### src/rtl/countdown_timer.sv
// countdown_timer: loadable down-counter with start/hold control, 4 s / 2 s warnings, expiry pulse and done level
module countdown_timer #(
    parameter int WIDTH         = 16,
    parameter int TICKS_PER_SEC = 8
) (
    input  logic             clk,
    input  logic             reset,
    input  logic [WIDTH-1:0] D,
    input  logic             load,
    input  logic             start,
    input  logic             hold,
    input  logic             tick,
    output logic [WIDTH-1:0] time_left,
    output logic             running,
    output logic             warn_4,
    output logic             warn_2,
    output logic             expired,
    output logic             done
);
    typedef enum logic [2:0] {IDLE, ARMED, RUN, HOLD, DONE} state_t;

    localparam longint LIM = 64'(1) << WIDTH;
    localparam longint T4  = 64'(4) * TICKS_PER_SEC;
    localparam longint T2  = 64'(2) * TICKS_PER_SEC;
    localparam logic [WIDTH-1:0] TH4 = (T4 >= LIM) ? {WIDTH{1'b1}} : T4[WIDTH-1:0];
    localparam logic [WIDTH-1:0] TH2 = (T2 >= LIM) ? {WIDTH{1'b1}} : T2[WIDTH-1:0];

    state_t           state, state_n;
    logic [WIDTH-1:0] count_n;
    logic             expired_n;

    // state, count and expiry pulse registers; active-low synchronous reset wins over everything
    always_ff @(posedge clk) begin
        if (!reset) begin
            state     <= IDLE;
            time_left <= '0;
            expired   <= 1'b0;
        end else begin
            state     <= state_n;
            time_left <= count_n;
            expired   <= expired_n;
        end
    end

    // next state: load > start > hold > tick
    always_comb begin
        state_n   = state;
        count_n   = time_left;
        expired_n = 1'b0;
        if (load) begin
            count_n = D;
            state_n = (D != '0) ? ARMED : IDLE;
        end else begin
            case (state)
                ARMED: if (start) state_n = hold ? HOLD : RUN;
                RUN: begin
                    if (hold) begin
                        state_n = HOLD;
                    end else if (tick && time_left != '0) begin
                        count_n = time_left - 1'b1;
                        if (time_left == WIDTH'(1)) begin
                            state_n   = DONE;
                            expired_n = 1'b1;
                        end
                    end
                end
                HOLD: if (!hold) state_n = RUN;
                default: ;
            endcase
        end
    end

    assign running = (state == RUN) || (state == HOLD);
    assign done    = (state == DONE);
    assign warn_4  = running && (time_left != '0) && (time_left <= TH4);
    assign warn_2  = running && (time_left != '0) && (time_left <= TH2);
endmodule

### config.mk
export PLATFORM = ihp-sg13g2
export DESIGN_NAME = countdown_timer
export DESIGN_NICKNAME = d
export VERILOG_FILES = /design/src/rtl/countdown_timer.sv
export SDC_FILE = /design/constraint.sdc
export NUM_CORES = 1
export LEC_CHECK = 0
export BUFFER_PORTS_ARGS = -buffer_cell sg13g2_buf_4
export CORE_ASPECT_RATIO = 1.4
export CORE_MARGIN = 20
export CORE_UTILIZATION = 45
export DETAILED_ROUTE_END_ITERATION = 16
export PLACE_DENSITY_LB_ADDON = 0.05
export SYNTH_ARGS = -nofsm -noshare
export SYNTH_HDL_FRONTEND = slang
export SYNTH_SLANG_ARGS = --single-unit
export TNS_END_PERCENT = 5
### constraint.sdc
create_clock -name clk -period 1.9 [get_ports clk]
set_input_delay 0 -clock clk [delete_from_list [all_inputs] [get_ports clk]]
set_output_delay 0 -clock clk [all_outputs]
set_load 0.005 [all_outputs]
* After elaboration in Yosys (flattened, before gate mapping) *
Cells that the tools add are included.

operators by class
  reductions and logical operators = 13
  bitwise logic cells = 3
  $lt $le $gt $ge = 2
  muxes and demuxes = 14
  $add $sub $neg = 1
  equal/unequal tests = 10

operators by type and width
  operator                                                                number
  16-bit two-way mux                                                      4
  16-bit nonzero test                                                     2
  3-bit two-way mux                                                       6
  16-bit by 1-bit equality test with 1-bit output, second input constant  1
  16-bit by 5-bit <= comparator with 1-bit output, second input constant  1
  16-bit by 6-bit <= comparator with 1-bit output, second input constant  1
  16-bit by 1-bit subtractor with 16-bit output, second input constant    1
  3-bit one-hot mux with 3 select lines                                   1
  4-bit != test, second input constant                                    2
  3-bit by 2-bit equality test with 1-bit output, second input constant   2
  3-bit != test, second input constant                                    2
  5-bit AND reduction                                                     1
  5-bit OR reduction                                                      1
  1-bit logical AND                                                       4
  2-bit nonzero test                                                      2
  4-bit nonzero test                                                      1
  3-bit by 1-bit equality test with 1-bit output, second input constant   1
  3-bit equality test, second input constant                              1
  1-bit two-way mux                                                       3
  1-bit NOT                                                               3
  3-bit AND reduction                                                     1
  2-bit != test, second input constant                                    1
  1-bit logical OR                                                        1

storage, ports and cells
  flip-flop bits (word level) = 20
  input port bits = 22
  word-level logic and storage cells = 46
  output and inout bits = 21

* Logic depth before layout (Yosys ltp) *
  depth in word-level cells = 6
  gate-level depth with buffers = 7
  mapped depth without buffers = 5

* Worst setup path after synthesis *
OpenSTA, ideal clock, no wires.

  path type = register to register
  start = register time_left[0]
  end = register time_left[10]
  setup slack = 0.771 ns
  buffers on the path = 0
  period minus slack after synthesis = 1.129 ns
  stages on the path, launching flop included = 6
  required time = 1.776 ns
  setup time = 0.124 ns
  arrival = 1.004 ns
  path through = dfrbpq_1 nor4_2 nand2b_2 nor4_2 and4_1 nor4_2

between the ends
  word-level cells in the longest chain between the ends = 5
  elaborated cells on any way between the ends = 9
  classes of those cells = add/sub (1); mux (4); reduce/logical (4)

RTL lines
  item                                           line  RTL
  from (decl)                                    13    output logic [WIDTH-1:0] time_left,
  from (signal assigned)                         40    time_left <= count_n;
  16-bit by 1-bit subtractor with 16-bit output  60    count_n = time_left - 1'b1;
  16-bit two-way mux                             59    end else if (tick && time_left != '0) begin
  16-bit two-way mux                             57    if (hold) begin
  16-bit two-way mux                             54    case (state)
  16-bit two-way mux                             50    if (load) begin

Several ways; a longest one is shown, not always the timed one. The select of a mux whose other input is x is not followed.
A chain may end at the register's enable or synchronous reset.

* Worst setup path in the final report *
  start = register time_left[12]
  end = output warn_2

between the ends
  word-level cells in the longest chain between the ends = 3
  elaborated cells on any way between the ends = 4
  classes of those cells = order compare (1); reduce/logical (3)

RTL lines
  item                                                                                                     line  RTL
  parallel branches: the longest is 2 deep, another holds 16-bit by 5-bit <= comparator with 1-bit output  --
  1-bit logical AND (*)                                                                                    76    assign warn_2 = running && (time_left != '0) && (time_left <= TH2);
  to (decl)                                                                                                16    output logic warn_2,

Every way passes the cells marked *.

==> flow_metrics.py <==
metrics = {
    "floorplan": {
        "die_h_um": 127,
        "die_area_sq_um": 13000,
        "io_pins": 43,
        "floorplan.die.width_um": 102,
        "tap_cells": 0,
        "floorplan.initialDensity_pct": 47.5,
        "rows": 22,
        "design.core.area_sq_um": 5150,
    },
    "outcome": {
        "run_status": "complete, no violations",
    },
    "yosys": {
        "synth.yosys.seq_area_share_pct": 40.1,
        "yosysTopAreaCellShare_pct": 40.1,
        "yosys_warnings": 1,
        "synth-seq-cells": 20,
        "netlist_area_sq_um": 2440,
        "synth_top_cell_by_area": "dfrbpq_1",
        "netlist_top_cells_area": "dfrbpq_1 40%, o21ai_1 8.9%, a21oi_1 7.8%",
        "post_synth_inst_count": 163,
        "syn-mean-instance-area_sq_um": 15.0,
        "area_share_of_xor_xnor_cells_in_the_synthesized_design_pct": 5.35,
        "synth_most_common_cell": "o21ai_1",
        "netlist-cell-type-count": 28,
        "netlist_top_cells_count": "24 x o21ai_1, 21 x a21oi_1, 20 x dfrbpq_1, 11 x nor4_1, 10 x nor2b_1",
        "synth_simple_gate_area_share_pct": 30.0,
        "synth_compound_gate_area_share_pct": 18.3,
        "synth_comb_area_leader": "simple AND/OR/NAND/NOR gates",
        "synth.area.mux_share_pct": 0.742,
        "synth_top_flop_cell": "dfrbpq_1",
    },
    "final_layout": {
        "diodes": 0,
        "fillers": 297,
        "share_of_layout_cells_above_drive_strength_1_pct": 22.4,
        "syn_to_final_growth_pct": 33.7,
        "fin_area_sq_um": 3270,
        "instances_no_fill": 232,
        "nNetsFinal": 256,
    },
    "power_and_ir_drop": {
        "p_comb_share_pct": 15.6,
        "power.share.clock_pct": 20.1,
        "p_per_area_nw_per_um2": 295,
        "p_seq_share_pct": 64.2,
        "static-leakage-power_uw": 0.132,
        "power_switching_share_pct": 19.7,
        "power.switching_uw": 190,
        "peakVddDrop_mv": 2.56,
        "cellInternalPower_uw": 773,
    },
    "global_route": {
        "grt_start_max_net_pins": 9,
        "globalRouteTotalUtil_pct": 6.26,
        "number_of_antenna_violations_at_the_first_check_in_global_routing": 0,
        "first_pass_grt_wire_length_um": 8830,
        "globalRouteOverflowTotal": 0,
        "grt_pass1_vias": 1324,
    },
    "clock_network": {
        "ctsLongestPathBuffers": 2,
        "numCtsBuffers": 5,
        "tritoncts_clock_tree": "done",
        "worstSkewPairLatency_ns": 0.19,
        "cts_sinks": 20,
        "htreeDepth": 2,
        "worst_setup_hold_path_clk_slew_ns": 0.04,
        "clock_tree.root_cell": "buf_4",
    },
    "sta": {
        "final_hold_violations": 0,
        "finalWorstPathRequiredPeriod_ns": 1.42,
        "setup_viol": 0,
        "fin_worst_skew_ns": 0.00591,
        "fanout_violations": 0,
        "tightestPinTransition_ns": 0.319,
        "relSlewSlack_pct": 87.3,
        "achievable_clock_frequency_mhz": 706,
        "min_period_over_period_pct": 74.5,
        "setup_total_negative_slack_ns": 0,
        "worst_hold_slack_ns": 0.00865,
        "slew_violations": 0,
        "rsz0062_at_grt": "false",
    },
    "placed_design": {
        "io_buffers": 42,
        "post_dp_cell_area_sq_um": 3160,
        "routability_congestion_estimate": 0.487,
        "dp_hpwl_um": 4660,
        "cells_after_dpl": 225,
    },
    "routing": {
        "routed_via_density": 5.79,
        "route.vias.total": 1343,
        "first_iter_violations": 89,
        "route.detailed.drc": 0,
        "drt-wirelength-per-cell_um": 24.2,
        "wirelength_um": 5620,
        "drtPass1Iterations": 4,
        "antenna_viol_nets_final": 0,
    },
    "min_path": {
        "hold_path.class": "input port to register",
    },
    "setup_path": {
        "worst_setup_path_start_kind": "register",
        "category_of_cells_accounting_for_the_largest_share_of_critical_path_delay": "simple AND/OR/NAND/NOR gates",
        "cp_data_arrival_time_ns": 1.42,
        "cp.required_ns": 1.90,
        "endpoint_kind": "output port",
        "critical-path-max-stage-delay_ns": 0.29,
        "timing.critical_path.mode_cell": "nor4_1",
        "timing.critical_path.slowest_stage_cell": "and4_1",
        "worstPathMaxFanout": 5,
        "path_buf_inv": 1,
        "cp_cell_sequence": "nor4_1, and4_1, nand2_1, nor4_1, buf_4",
        "crit_type": "register to output port",
    },
    "run": {
        "max-cap-violations": 0,
    },
}
-- metal layers --
| layer | vias up | share of wire, % | wire [um] | GRT usage (%) |
|---|---|---|---|---|
| Metal1 | 730 | - | - | - |
| Metal2 | 591 | 60 | 3390 | 18.4 |
| Metal3 | 22 | 38 | 2150 | 8.20 |
| Metal4 | 0 | 1.4 | 80 | 0 |
| Metal5 | - | 0 | 0 | 0 |
-- sequential cells by signal, indices dropped and copies added, names as in the netlist --
signal	count
time_left	16
state	3
expired	1
-- worst reg2reg max path, delay by kind of cell, from the launching register on --
family | cells | stage delay [ns]
flip-flops | 1 | 0.24
buffers and inverters | 1 | 0.18
AO/OA/AOI/OAI | 1 | 0.07
AND/OR/NAND/NOR | 4 | 0.79
-- area by class of cell --
type	count	area, sq um	area share, %
Timing Repair Buffer	53	708	21.7
Clock buffer	5	72.6	2.22
Sequential cell	20	980	30.0
Multi-Input combinational cell	128	1330	40.7
Inverter	6	32.7	0.999
Tie cell	20	145	4.44
-- through the flow --
stage / worst slack, ns / util (%) / power (uW)
6_report: 0.484 / 63.5 / 963
5_1_grt: 0.310 / 63.5 / 999
4_1_cts: 0.460 / 63.5 / 967
3_5_place_dp: 0.521 / 61.4 / 773
3_3_place_gp: 0.578 / 61.4 / 770
2_1_floorplan: 0.771 / - / 698
-- placed cells by master (no fill, tap or decap), drive strengths merged --
master | netlist | layout
a21o | 2 | 2
a21oi | 21 | 21
a221oi | 1 | 1
and2 | 2 | 2
and3 | 4 | 4
and4 | 2 | 2
buf | 7 | 56
dfrbpq | 20 | 20
dlygate4sd3 | 0 | 2
inv | 6 | 6
mux2 | 1 | 1
nand2 | 5 | 5
nand2b | 3 | 3
nand3 | 5 | 5
nand3b | 1 | 1
nand4 | 4 | 4
nor2 | 6 | 6
nor2b | 10 | 10
nor3 | 8 | 8
nor4 | 15 | 15
o21ai | 24 | 24
or2 | 4 | 4
or4 | 1 | 1
tiehi | 1 | 20
xnor2 | 9 | 9
-- power groups by stage --
stage / clock network, uW / logic [uW] / registers, uW
floorplan: 0 / 78.5 / 619
global placement: 0 / 146 / 624
detailed placement: 0 / 148 / 625
CTS: 197 / 151 / 619
global route: 211 / 166 / 622
finish: 194 / 151 / 619
-- repair_timing --
action | 4_1_cts | 5_1_grt
hold endpoints to repair | 4 | 0
hold buffers | 2 | 0
setup buffers | 0 | 0
gates resized for setup | 0 | 0
-- final timing paths --
| check | from | endpoint | slack, ns | cells past startpoint |
|---|---|---|---|---|
| min reg2reg | time_left[15]$_SDFFE_PN0P_ | time_left[15]$_SDFFE_PN0P_ | 0.34 | 2 |
| max reg2reg | state[0]$_SDFFE_PN0P_ | time_left[15]$_SDFFE_PN0P_ | 0.50 | 6 |
| min | D[13] | time_left[13]$_SDFFE_PN0P_ | 0.009 | 3 |
| max | time_left[12]$_SDFFE_PN0P_ | warn_2 | 0.48 | 5 |
-- logic make-up after synthesis --
group,Yosys count
AOI/OAI and AO/OA,48
muxes,1
xor gates and xnor gates,9
and+or+nand+nor,70
buffers and inverters,14
other,1
DFF,20
No activity file was read; power rests on OpenSTA's default activity.
